--- src/rtl/alu_reg8_pkg.sv ---
// Shared constants for the registered 8-bit add/subtract unit:
// datapath width and the MODO operation encodings.
package alu_reg8_pkg;

    localparam int W = 8;

    typedef enum logic [1:0] {
        MODO_HOLD  = 2'b00,
        MODO_SUMA  = 2'b01,
        MODO_RESTA = 2'b10,
        MODO_CLR   = 2'b11
    } modo_t;

endpackage

--- src/rtl/alu_reg8_if.sv ---
// Operand/result bundle between the stimulus generator (master) and
// the ALU (slave).
interface alu_reg8_if;
    import alu_reg8_pkg::*;

    logic         enb;
    logic [1:0]   modo;
    logic [W-1:0] a;
    logic [W-1:0] b;
    logic         rci;
    logic [W-1:0] q;
    logic         rco;

    modport master (
        output enb, modo, a, b, rci,
        input  q, rco
    );

    modport slave (
        input  enb, modo, a, b, rci,
        output q, rco
    );

endinterface

--- src/rtl/alu_reg8_sumador4.sv ---
// 4-bit ripple-carry adder; two of these are chained to form the
// 8-bit datapath.
module sumador4 (
    input  logic [3:0] a,
    input  logic [3:0] b,
    input  logic       cin,
    output logic [3:0] s,
    output logic       cout
);

    logic c;

    always_comb begin
        c = cin;
        s = '0;
        for (int i = 0; i < 4; i++) begin
            s[i] = a[i] ^ b[i] ^ c;
            c    = (a[i] & b[i]) | (c & (a[i] ^ b[i]));
        end
        cout = c;
    end

endmodule

--- src/rtl/alu_reg8.sv ---
// Registered 8-bit add/subtract unit with ripple carry/borrow chaining,
// hold/clear modes and a global enable.
module alu_reg8 (
    input  logic      clk,
    input  logic      rst_n,
    alu_reg8_if.slave bus
);
    import alu_reg8_pkg::*;

    logic         resta;
    logic [W-1:0] b_op;
    logic         cin;
    logic         c_mid;
    logic         c_out;
    logic [W-1:0] suma;
    logic [W-1:0] q_reg;
    logic         rco_reg;
    logic [W-1:0] q_next;
    logic         rco_next;

    // Subtract reuses the adder: A + ~B + ~RCI, with borrow = ~carry-out.
    assign resta = (bus.modo == MODO_RESTA);
    assign b_op  = resta ? ~bus.b : bus.b;
    assign cin   = resta ? ~bus.rci : bus.rci;

    sumador4 u_lo (
        .a    (bus.a[3:0]),
        .b    (b_op[3:0]),
        .cin  (cin),
        .s    (suma[3:0]),
        .cout (c_mid)
    );

    sumador4 u_hi (
        .a    (bus.a[7:4]),
        .b    (b_op[7:4]),
        .cin  (c_mid),
        .s    (suma[7:4]),
        .cout (c_out)
    );

    always_comb begin
        q_next   = q_reg;
        rco_next = rco_reg;
        if (bus.enb) begin
            case (modo_t'(bus.modo))
                MODO_HOLD: begin
                    q_next   = q_reg;
                    rco_next = rco_reg;
                end
                MODO_SUMA: begin
                    q_next   = suma;
                    rco_next = c_out;
                end
                MODO_RESTA: begin
                    q_next   = suma;
                    rco_next = ~c_out;
                end
                MODO_CLR: begin
                    q_next   = '0;
                    rco_next = 1'b0;
                end
            endcase
        end
    end

    always_ff @(posedge clk or negedge rst_n) begin
        if (!rst_n) begin
            q_reg   <= '0;
            rco_reg <= 1'b0;
        end else begin
            q_reg   <= q_next;
            rco_reg <= rco_next;
        end
    end

    assign bus.q   = q_reg;
    assign bus.rco = rco_reg;

endmodule

--- src/flat_wrapper.sv ---
// flat-port wrapper written by rule: the top's interface ports become plain ports
module alu_reg8_flat import alu_reg8_pkg::*;
  (clk, rst_n, bus_enb, bus_modo, bus_a, bus_b, bus_rci, bus_q, bus_rco);
  alu_reg8_if bus_i ();
  input  logic clk;
  input  logic rst_n;
  input wire logic [$bits(bus_i.enb)-1:0] bus_enb;
  input wire logic [$bits(bus_i.modo)-1:0] bus_modo;
  input wire logic [$bits(bus_i.a)-1:0] bus_a;
  input wire logic [$bits(bus_i.b)-1:0] bus_b;
  input wire logic [$bits(bus_i.rci)-1:0] bus_rci;
  output wire logic [$bits(bus_i.q)-1:0] bus_q;
  output wire logic [$bits(bus_i.rco)-1:0] bus_rco;
  assign bus_i.enb = bus_enb;
  assign bus_i.modo = bus_modo;
  assign bus_i.a = bus_a;
  assign bus_i.b = bus_b;
  assign bus_i.rci = bus_rci;
  assign bus_q = bus_i.q;
  assign bus_rco = bus_i.rco;
  alu_reg8 u_core (.clk(clk), .rst_n(rst_n), .bus(bus_i));
endmodule
--- config.mk ---
export PLATFORM = asap7
export DESIGN_NAME = alu_reg8_flat
export DESIGN_NICKNAME = d
export VERILOG_FILES = /design/src/rtl/alu_reg8_pkg.sv /design/src/rtl/alu_reg8_if.sv /design/src/rtl/alu_reg8_sumador4.sv /design/src/rtl/alu_reg8.sv /design/src/flat_wrapper.sv
export SDC_FILE = /design/constraint.sdc
export NUM_CORES = 1
export LEC_CHECK = 0
export BUFFER_PORTS_ARGS = -buffer_cell BUFx2_ASAP7_75t_R
export CAP_MARGIN = 25
export CORE_MARGIN = 1.5
export CORE_UTILIZATION = 49
export CORNER = WC
export CTS_BUF_LIST = BUFx4_ASAP7_75t_R BUFx8_ASAP7_75t_R BUFx16f_ASAP7_75t_R
export DETAILED_ROUTE_END_ITERATION = 10
export GPL_TIMING_DRIVEN = 0
export PLACE_DENSITY = 0.91
export SETUP_SLACK_MARGIN = 10.0
export SYNTH_ARGS = -nofsm -noshare
export SYNTH_HDL_FRONTEND = slang
export SYNTH_SLANG_ARGS = --single-unit
export TNS_END_PERCENT = 100
--- constraint.sdc ---
# times in ps, capacitances in fF
create_clock -name clk -period 830 [get_ports clk]
set_input_delay 83 -clock clk [delete_from_list [all_inputs] [get_ports clk]]
set_output_delay 83 -clock clk [all_outputs]
set_load 1 [all_outputs]
==> load_flow_metrics.sql, run 1 <==
INSERT INTO impl_metrics (metric_group, metric, value, unit) VALUES
('status', 'run_status', 'complete, no violations', ''),
('cts', 'tritoncts_clock_tree', 'built', ''),
('final_layout', 'layout_cells_excl_fill', '147', ''),
('route', 'drc', '0', ''),
('synth', 'cells_taking_the_most_area_after_synthesis', 'DFFASRHQNx1 34%, FAx1 16%, XNOR2x2 11%, INVx1 10%, AO32x1 9.2%', ''),
('global_routing', 'grt_max_degree', '11', ''),
('route', 'detail_route.iter0.violations', '6', ''),
('cts', 'clock_path_buffers', '2', ''),
('cts', 'holdBufCountCts', '0', ''),
('min_path', 'worst_hold_class', 'input port to asynchronous set/reset pin', ''),
('cts', 'clock_sinks', '9', ''),
('synth', 'netlist_instances', '74', ''),
('worst_setup_path', 'critPathLaunchType', 'input port', ''),
('final_layout', 'postLayoutCoreUtil', '0.7199', ''),
('worst_setup_path', 'critical_path.max_fanout', '9', ''),
('die', 'fp-row-count', '16', ''),
('worst_setup_path', 'family_with_the_most_delay_on_the_worst_path', 'adder cells', ''),
('timing', 'hold_viol_final', '0', ''),
('power_and_ir_drop', 'peakVddDrop', '934.4', 'uV'),
('synth', 'synth_top_cell_area_share', '0.3367', ''),
('route', 'detailroute.via_count', '701', ''),
('timing', 'final-setup-viol-count', '0', ''),
('timing', 'grt_setup_unrepaired', 'no', ''),
('worst_setup_path', 'setup.worst_path.class', 'input port to register', ''),
('placement', 'io_buffer_count', '29', ''),
('global_routing', 'grt_pass1_wl', '335', 'um'),
('route', 'drtAntennaViolNets', '0', ''),
('final_layout', 'antenna_cells', '0', ''),
('worst_setup_path', 'crit_path_cell_trace', 'BUFx2, INVx1, AND2x4, XOR2x2, FAx1, FAx1, INVx1, FAx1, INVx1, FAx1, INVx1, FAx1, INVx1, FAx1, INVx1, FAx1, INVx1, FAx1, AO32x1, BUFx3', ''),
('timing', 'final_min_period_over_clock_period', '0.9082', ''),
('die', 'chipHeight', '7.547', 'um'),
('die', 'fp.dieArea', '56.96', 'um^2'),
('worst_setup_path', 'timing.reg2reg.setup_slack', '626', 'ps'),
('worst_setup_path', 'worst-path-buf-inv', '9', ''),
('final_layout', 'area_growth_syn_to_layout', '37.56', '%'),
('synth', 'async_flop_share', '1.000', ''),
('worst_setup_path', 'worstSetupEndpointType', 'register', ''),
('cts', 'postCtsResizedCells', '0', ''),
('synth', 'synth-main-ff-cell', 'DFFASRHQNx1', ''),
('power_and_ir_drop', 'p_leak', '121.0', 'nW'),
('die', 'die_w', '7.547', 'um'),
('die', 'boundaryPins', '31', ''),
('synth', 'synth_area', '10.13', 'um^2'),
('flow_run', 'max_cap_violations', '0', ''),
('route', 'route.final.wire_length', '193', 'um'),
('cts', 'cts.clk_slew.worst_paths', '21', 'ps'),
('synth', 'seq_area_frac_synth', '0.3367', ''),
('placement', 'placement.cell_area', '13.53', 'um^2'),
('final_layout', 'final_layout_size_suffix_gt1_frac', '0.4609', ''),
('synth', 'synth_seq_cells', '9', ''),
('worst_setup_path', 'timing.critical_path.required', '891', 'ps'),
('synth', 'synthDominantAreaCellType', 'DFFASRHQNx1', ''),
('worst_setup_path', 'worst_r2r_path_depth', '3', ''),
('timing', 'final_sum_of_negative_setup_slack', '0', 'ps'),
('cts', 'clk_latency', '66', 'ps'),
('global_routing', 'number_of_global_route_vias_before_repair', '773', ''),
('synth', 'syn_avg_cell_area', '0.1369', 'um^2'),
('timing', 'period_needed', '753.8', 'ps'),
('cts', 'total_cts_buffers', '3', ''),
('worst_setup_path', 'crit_slowest_cell', 'FAx1', ''),
('worst_setup_path', 'critPathMostFrequentCell', 'FAx1', ''),
('timing', 'maxClockFrequency', '1.327', 'GHz'),
('route', 'drt_pass_1_iters', '2', ''),
('global_routing', 'grt_util_all_layers', '0.04595', ''),
('global_routing', 'grt-ovfl-total', '0', ''),
('worst_setup_path', 'worst_r2r_startpoint', 'u_core.bus.q[5]', ''),
('final_layout', 'layout.nets', '146', ''),
('synth', 'yosysWarnings', '1', ''),
('final_layout', 'postLayoutCellArea', '13.94', 'um^2'),
('synth', 'yosysUniqueCellTypes', '13', ''),
('placement', 'dpl.cell_count', '143', '');
==> worst register-to-register path: stages, from the launching register on <==
cell and delay [ps]:
DFFASRHQNx1 84, INVx1 25, AO32x1 40, BUFx3 27
==> routing by layer <==
| layer | global-route usage | wire, um | part of all wire | vias up |
|---|---|---|---|---|
| M2 | 0.06569 | 49 | 0.25 | 366 |
| M1 | - | - | - | 273 |
| M3 | 0.1038 | 107 | 0.55 | 41 |
| M7 | 0 | 0 | 0 | - |
| M5 | 0.03066 | 16 | 0.083 | 0 |
| M6 | 0 | 0 | 0 | 0 |
| M4 | 0.02369 | 21 | 0.11 | 21 |
==> stage by stage <==
stage / power, W / hold slack [ps] / setup slack [ps]
floorplan: 0.00002662 / 54.75 / 76.90
global placement: 0.00003171 / 83.46 / 23.90
detailed placement: 0.00003234 / 85.82 / 0.7419
CTS: 0.00004234 / 14.78 / 71.70
global route: 0.00004367 / 15.05 / 30.40
finish: 0.00004201 / 14.40 / 76.16
==> power by group <==
part	internal (W)	total, W	switching [W]	leakage, nW
registers	0.0000116	0.0000124	0.000000761	20.1
logic	0.0000109	0.0000197	0.00000861	94.3
clock network	0.00000671	0.00000999	0.00000328	6.60
==> area by class of cell <==
type | instances | area [um^2]
fill | 96 | 5.424
inverter | 24 | 1.050
timing repair buffer | 29 | 2.114
clock buffer | 4 | 0.4082
sequential | 9 | 3.412
buffer | 9 | 0.8456
tie | 9 | 0.3937
multi-input combinational | 31 | 4.782
tap | 32 | 0.9331
==> how the worst max path moves through the flow <==
| stage | startpoint | endpoint | slack [ps] | cells past startpoint |
|---|---|---|---|---|
| after floorplan | bus_modo[0] | u_core.bus.q[7] | 77 | 19 |
| after global placement | bus_modo[0] | u_core.bus.q[7] | 24 | 20 |
| after detailed placement | bus_modo[0] | u_core.bus.q[7] | 0.7 | 20 |
| after CTS | bus_modo[0] | u_core.bus.q[7] | 72 | 20 |
| after global routing | bus_modo[0] | u_core.bus.q[7] | 30 | 20 |
| final | bus_modo[0] | u_core.bus.q[7] | 76 | 20 |
==> logic make-up after synthesis <==
family,count (synthesis),synth area share
compound gates,11,0.1295
other cells,1,0.004317
simple gates,2,0.02302
fa+ha+maj,8,0.1612
buf+inv,33,0.1871
xor+xnor,10,0.1583
flops,9,0.3367
==> layout by cell type, fill, tap and decap left out <==
cell type and instances:
DFFASRHQNx1 9, TIEHIx1 9, AOI22x1 1, BUFx4 4, INVx1 24, FAx1 8
AND2x4 1, BUFx2 29, XNOR2x2 7, NAND2x1 1, BUFx6f 1, AO32x1 8
BUFx3 8, OAI21x1 2, XOR2x2 3
Power figures use the tool's default switching activity.
==> run 2, diff against run 1 <==
Settings changed: ABC_AREA set to 1, CORE_UTILIZATION 49 to 50.
==> load_flow_metrics.sql, run 2 <==
INSERT INTO impl_metrics (metric_group, metric, value, unit) VALUES
('cts', 'cts.clk_slew.worst_paths', '20', 'ps'),
('placement', 'io_buffer_count', '29', ''),
('cts', 'total_cts_buffers', '3', ''),
('final_layout', 'flip_flop_count_of_the_largest_register_all_copies_and_words_added', '8', ''),
('final_layout', 'final_layout_size_suffix_gt1_frac', '0.4030', ''),
('worst_setup_path', 'timing.critical_path.required', '868', 'ps'),
('synth', 'cells_taking_the_most_area_after_synthesis', 'DFFASRHQNx1 29%, OAI21x1 16%, FAx1 14%, XOR2x2 9.6%, INVx1 9.4%', ''),
('synth', 'netlist_instances', '88', ''),
('timing', 'timing.final.max_slew_violations', '0', ''),
('synth', 'syn_avg_cell_area', '0.1327', 'um^2'),
('die', 'chipHeight', '7.832', 'um'),
('die', 'starting_density_of_the_core', '0.5294', ''),
('status', 'run_status', 'complete, no violations', ''),
('cts', 'clock_sinks', '9', ''),
('cts', 'clock_tree.htree_level_count', '1', ''),
('global_routing', 'number_of_global_route_vias_before_repair', '849', ''),
('timing', 'worst-slew-pin-transition', '136.6', 'ps'),
('final_layout', 'final_common_cell', 'BUFx2', ''),
('route', 'route.final.wire_length', '211', 'um'),
('final_layout', 'postLayoutCoreUtil', '0.7217', ''),
('min_path', 'worst_hold_class', 'input port to asynchronous set/reset pin', ''),
('synth', 'synth_area', '11.68', 'um^2'),
('synth', 'synth_top_cell_area_share', '0.2921', ''),
('final_layout', 'layout_common_cells', '34 x BUFx2, 25 x INVx1, 16 x OAI21x1', ''),
('flow_run', 'max_cap_violations', '0', ''),
('cts', 'cts_root_buffer', 'BUFx4', ''),
('route', 'm4_length', '26', 'um'),
('die', 'fp-row-count', '17', ''),
('route', 'detail_route.iter0.violations', '10', ''),
('timing', 'final_min_period_over_clock_period', '0.9088', ''),
('placement', 'gp_congestion', '0.4846', ''),
('synth', 'seq_area_frac_synth', '0.2921', ''),
('final_layout', 'layout.nets', '165', ''),
('die', 'die_w', '7.832', 'um'),
('worst_setup_path', 'critPathLaunchType', 'input port', ''),
('synth', 'synthDominantAreaCellType', 'DFFASRHQNx1', ''),
('route', 'drt_pass_1_iters', '2', ''),
('timing', 'hold_slack', '14.33', 'ps'),
('final_layout', 'postLayoutCellArea', '15.92', 'um^2'),
('worst_setup_path', 'critical_path.max_fanout', '9', ''),
('timing', 'maxClockFrequency', '1.326', 'GHz'),
('synth', 'synth.most_common_cell', 'INVx1', ''),
('timing', 'worst_slack', '75.66', 'ps'),
('placement', 'dp_worst_setup_slack', '-36.94', 'ps'),
('timing', 'finClkSkew', '0', 'ps'),
('final_layout', 'n_fill_cell', '135', ''),
('cts', 'tritoncts_clock_tree', 'built', ''),
('global_routing', 'grt-ovfl-total', '0', ''),
('synth', 'netlist_top_cells_count', '25 x INVx1, 16 x OAI21x1, 9 x DFFASRHQNx1, 9 x NAND2x1, 8 x FAx1', ''),
('final_layout', 'area_growth_syn_to_layout', '36.33', '%'),
('route', 'wl_m2', '60', 'um'),
('global_routing', 'grt_util_all_layers', '0.04846', ''),
('placement', 'placement.cell_area', '15.13', 'um^2'),
('timing', 'timing.slew.headroom', '0.5731', ''),
('timing', 'period_needed', '754.3', 'ps'),
('cts', 'clock_path_buffers', '2', ''),
('worst_setup_path', 'setup.worst_path.class', 'input port to register', ''),
('die', 'fp.dieArea', '61.34', 'um^2'),
('synth', 'yosysWarnings', '1', ''),
('route', 'drc', '0', ''),
('global_routing', 'grt_pass1_wl', '357', 'um'),
('cts', 'clk_latency', '67', 'ps'),
('die', 'floorplan.core_area', '22.06', 'um^2'),
('placement', 'dpl.cell_count', '159', ''),
('route', 'detail_route.vias_per_cell', '4.643', ''),
('die', 'boundaryPins', '31', ''),
('synth', 'synth-main-ff-cell', 'DFFASRHQNx1', ''),
('worst_setup_path', 'cp_data_arrival_time', '792', 'ps'),
('route', 'drtAntennaViolNets', '0', ''),
('final_layout', 'layout_cells_excl_fill', '168', ''),
('route', 'detailroute.via_count', '780', ''),
('power_and_ir_drop', 'peakVddDrop', '1221', 'uV'),
('final_layout', 'antenna_cells', '0', ''),
('timing', 'final-setup-viol-count', '0', ''),
('cts', 'holdBufCountCts', '0', ''),
('synth', 'yosysUniqueCellTypes', '14', ''),
('global_routing', 'grt_max_degree', '11', ''),
('timing', 'grt_setup_unrepaired', 'no', ''),
('route', 'wire_per_inst', '1.256', 'um'),
('power_and_ir_drop', 'pwr_density_cell', '2810', 'nW/um^2'),
('power_and_ir_drop', 'p_leak', '135.9', 'nW'),
('synth', 'async_flop_share', '1.000', ''),
('timing', 'hold_viol_final', '0', ''),
('synth', 'synth_seq_cells', '9', ''),
('worst_setup_path', 'worstSetupEndpointType', 'register', ''),
('route', 'm3RoutedLength', '105', 'um'),
('placement', 'dpl.hpwl', '198.1', 'um');
==> run 2: cell count changes in the layout (fill, tap and decap cells not counted), sizes merged <==
cell,before,now
AND2,1,0
AO32,8,0
AOI21,0,3
AOI22,1,0
BUF,42,40
INV,24,27
NAND2,1,12
NOR2,0,1
OAI21,2,16
XNOR2,7,2
XOR2,3,7
==> run 2: timing repair <==
action,CTS,global route
setup buffers,0,5
endpoints found under the setup margin,0,2
gates resized for setup,0,1
==> run 2: area by class of cell <==
class                      count  area [um^2]  area share
multi-input combinational     49        6.605      0.4148
sequential                     9        3.412      0.2143
timing repair buffer          34        2.479      0.1557
inverter                      27        1.225     0.07692
tap                           34       0.9914     0.06227
clock buffer                   4       0.4082     0.02564
buffer                         2       0.4082     0.02564
tie                            9       0.3937     0.02473
==> run 2: worst paths after layout <==
| check | from | end | slack (ps) | depth (start not counted) |
|---|---|---|---|---|
| max | bus_modo[0] | u_core.bus.rco | 76 | 22 |
| min | rst_n | u_core.bus.q[0] | 14 | 1 |
| max reg2reg | u_core.bus.q[3] | u_core.bus.q[3] | 652 | 3 |
| min reg2reg | u_core.bus.rco | u_core.bus.rco | 100 | 3 |
| max in group asynchronous | rst_n | u_core.bus.q[2] | 799 | 1 |
| min in group clk | bus_enb | u_core.bus.rco | 53 | 3 |
==> run 2: logic make-up (layout without fill, tap and decap cells) <==
kind of cell	after synthesis	in the layout	synth area share
buffers and inverters	29	67	0.1386
AOI/OAI and AO/OA	19	19	0.1898
and+or+nand+nor	13	13	0.1124
xor gates and xnor gates	9	9	0.1236
DFF	9	9	0.2921
adders and majority gates	8	8	0.1398
other	1	9	0.003745
==> run 2: stage by stage <==
step / TNS (ps) / total power, W
after global placement: -29.44 / 0.00003415
after global routing: 0 / 0.00004678
final: 0 / 0.00004474
after detailed placement: -59.98 / 0.00003479
after CTS: 0 / 0.00004491
after floorplan: 0 / 0.00002903
==> run 2: routing by layer <==
layer,track usage,vias up,part of all wire
M1,-,319,-
M2,0.07916,404,0.28
M3,0.09266,43,0.50
M4,0.03097,14,0.12
M5,0.03779,0,0.085
M6,0,0,0
M7,0,-,0
==> run 2: critical path: stages <==
cell and delay [ps]:
BUFx2 35, INVx3 35, NAND2x2 33, BUFx2 42, XOR2x2 48, FAx1 35, INVx1 27, FAx1 33
INVx1 27, FAx1 33, INVx1 26, FAx1 33, INVx1 27, FAx1 34, INVx1 31, FAx1 42
INVx1 28, FAx1 51, INVx1 28, NAND2x1 23, AOI21x1 18, NOR2x1 18
==> run 2: power by group <==
part,total (W),switching (W),internal [W]
logic,0.0000223,0.0000120,0.0000102
clock network,0.0000101,0.00000341,0.00000671
registers,0.0000123,0.000000628,0.0000117
total,0.0000447,0.0000160,0.0000286
==> run 3, diff against run 2 <==
Settings changed: CORE_UTILIZATION 50 to 54, PLACE_DENSITY 0.91 to 0.95.
Clock period 830 ps to 880 ps, I/O delays scaled along.
==> load_flow_metrics.sql, run 3 (same netlist as run 2, synthesis figures left out) <==
INSERT INTO impl_metrics (metric_group, metric, value, unit) VALUES
('status', 'run_status', 'complete, no violations', ''),
('final_layout', 'postLayoutCellArea', '15.44', 'um^2'),
('worst_setup_path', 'timing.critical_path.required', '920', 'ps'),
('die', 'boundaryPins', '31', ''),
('global_routing', 'grt-ovfl-total', '0', ''),
('cts', 'postCtsResizedCells', '0', ''),
('timing', 'timing.final.max_slew_violations', '0', ''),
('die', 'die_w', '7.650', 'um'),
('worst_setup_path', 'worstSetupEndpointType', 'register', ''),
('placement', 'io_buffer_count', '29', ''),
('final_layout', 'layout_cells_excl_fill', '161', ''),
('worst_setup_path', 'setup.worst_path.class', 'input port to register', ''),
('cts', 'tritoncts_clock_tree', 'built', ''),
('timing', 'period_needed', '789.9', 'ps'),
('final_layout', 'final_common_cell', 'BUFx2', ''),
('placement', 'gp_congestion', '0.4879', ''),
('worst_setup_path', 'worst_r2r_path_depth', '3', ''),
('route', 'wl_m2', '59', 'um'),
('power_and_ir_drop', 'pwr_density_cell', '2637', 'nW/um^2'),
('cts', 'total_cts_buffers', '3', ''),
('min_path', 'worst_hold_class', 'input port to asynchronous set/reset pin', ''),
('worst_setup_path', 'critPathLaunchType', 'input port', ''),
('route', 'route.final.wire_length', '199', 'um'),
('timing', 'maxClockFrequency', '1.266', 'GHz'),
('flow_run', 'max_cap_violations', '0', ''),
('timing', 'finClkSkew', '0', 'ps'),
('power_and_ir_drop', 'p_leak', '129.5', 'nW'),
('route', 'detailroute.via_count', '763', ''),
('final_layout', 'final_layout_size_suffix_gt1_frac', '0.3798', ''),
('placement', 'placement.cell_area', '15.08', 'um^2'),
('global_routing', 'grt_pass1_wl', '351', 'um'),
('timing', 'final_sum_of_negative_setup_slack', '0', 'ps'),
('timing', 'timing.slew.headroom', '0.5621', ''),
('worst_setup_path', 'cp_data_arrival_time', '829', 'ps'),
('final_layout', 'antenna_cells', '0', ''),
('route', 'detail_route.iter0.violations', '12', ''),
('die', 'fp-row-count', '16', ''),
('cts', 'clk_latency', '68', 'ps'),
('timing', 'final_min_period_over_clock_period', '0.8976', ''),
('power_and_ir_drop', 'peakVddDrop', '1064', 'uV'),
('die', 'fp.dieArea', '58.52', 'um^2'),
('final_layout', 'n_fill_cell', '115', ''),
('timing', 'grt_setup_unrepaired', 'no', ''),
('timing', 'final-setup-viol-count', '0', ''),
('global_routing', 'grt_max_degree', '11', ''),
('placement', 'dpl.cell_count', '157', ''),
('cts', 'clock_sinks', '9', ''),
('route', 'detail_route.vias_per_cell', '4.739', ''),
('die', 'chipHeight', '7.650', 'um'),
('die', 'starting_density_of_the_core', '0.5890', ''),
('final_layout', 'layout_common_cells', '29 x BUFx2, 25 x INVx1, 16 x OAI21x1', ''),
('global_routing', 'grt_util_all_layers', '0.04835', ''),
('route', 'wire_per_inst', '1.236', 'um'),
('route', 'm4_length', '27', 'um'),
('route', 'drc', '0', ''),
('route', 'drt_pass_1_iters', '2', ''),
('final_layout', 'postLayoutCoreUtil', '0.7787', ''),
('cts', 'clock_tree.htree_level_count', '1', ''),
('cts', 'cts.clk_slew.worst_paths', '23', 'ps'),
('final_layout', 'flip_flop_count_of_the_largest_register_all_copies_and_words_added', '8', ''),
('route', 'm3RoutedLength', '98', 'um'),
('final_layout', 'layout.nets', '160', ''),
('cts', 'clock_path_buffers', '2', ''),
('timing', 'hold_viol_final', '0', ''),
('cts', 'post-cts-setup-buffer-count', '0', ''),
('route', 'drtAntennaViolNets', '0', ''),
('global_routing', 'number_of_global_route_vias_before_repair', '818', ''),
('timing', 'worst-slew-pin-transition', '140.1', 'ps'),
('die', 'floorplan.core_area', '19.83', 'um^2'),
('cts', 'cts_root_buffer', 'BUFx4', ''),
('cts', 'holdBufCountCts', '0', ''),
('placement', 'dpl.hpwl', '192.3', 'um'),
('worst_setup_path', 'critical_path.max_fanout', '9', ''),
('final_layout', 'area_growth_syn_to_layout', '32.20', '%');
run 3: changes by cell type in the layout (fill, tap and decap cells not counted), sizes merged:
| cell | before | now |
|---|---|---|
| BUF | 40 | 34 |
| INV | 27 | 28 |
run 3: power breakdown:
part | switching (W) | internal [W] | total [W]
Combinational | 0.0000110 | 0.00000939 | 0.0000205
Sequential | 0.000000621 | 0.0000110 | 0.0000117
Clock | 0.00000351 | 0.00000499 | 0.00000851
Total | 0.0000152 | 0.0000254 | 0.0000407
run 3: path summary, 6_finish.rpt:
kind | start | slack [ps] | endpoint
max in group asynchronous | rst_n | 844 | u_core.bus.q[6]
min in group clk | bus_enb | 55 | u_core.bus.rco
worst min-delay path | rst_n | 18 | u_core.bus.rco
worst max-delay path | bus_modo[0] | 90 | u_core.bus.rco
worst max register to register | u_core.bus.q[7] | 701 | u_core.bus.q[7]
worst min register to register | u_core.bus.rco | 103 | u_core.bus.rco
run 3: metal layers:
| layer | up-vias | global-route usage | part of all wire |
|---|---|---|---|
| M2 | 392 | 0.07867 | 0.30 |
| M4 | 14 | 0.02893 | 0.14 |
| M7 | - | 0 | 0 |
| M1 | 309 | - | - |
| M3 | 48 | 0.09765 | 0.49 |
| M6 | 0 | 0 | 0 |
| M5 | 0 | 0.03300 | 0.070 |
run 3: worst max-delay path, stage by stage:
cell and delay [ps]:
BUFx2 35, INVx2 48, NAND2x2 49, XNOR2x2 58, FAx1 35, FAx1 39
INVx1 29, FAx1 35, INVx1 27, FAx1 33, INVx1 26, FAx1 33
INVx1 26, FAx1 33, INVx1 30, FAx1 42, INVx1 28, FAx1 47
INVx1 27, NAND2x1 22, AOI21x1 18, NOR2x1 18
run 3: cell type report:
class	instances	area, um^2	area share
tie cells	9	0.3937	0.02550
inverters	27	1.210	0.07838
clock inverters	1	0.05832	0.003777
flip-flops and latches	9	3.412	0.2210
multi-input cells	49	6.605	0.4278
clock buffers	3	0.3062	0.01983
well taps	32	0.9331	0.06043
plain buffers	2	0.4082	0.02644
repair buffers	29	2.114	0.1369
run 3: stage by stage:
stage	total power, W	hold WS (ps)	worst slack, ps
finish	0.00004071	17.95	90.15
floorplan	0.00002739	59.75	99.26
global placement	0.00003219	91.54	26.60
detailed placement	0.00003272	92.30	9.696
global route	0.00004270	16.40	43.97
CTS	0.00004111	18.00	83.26
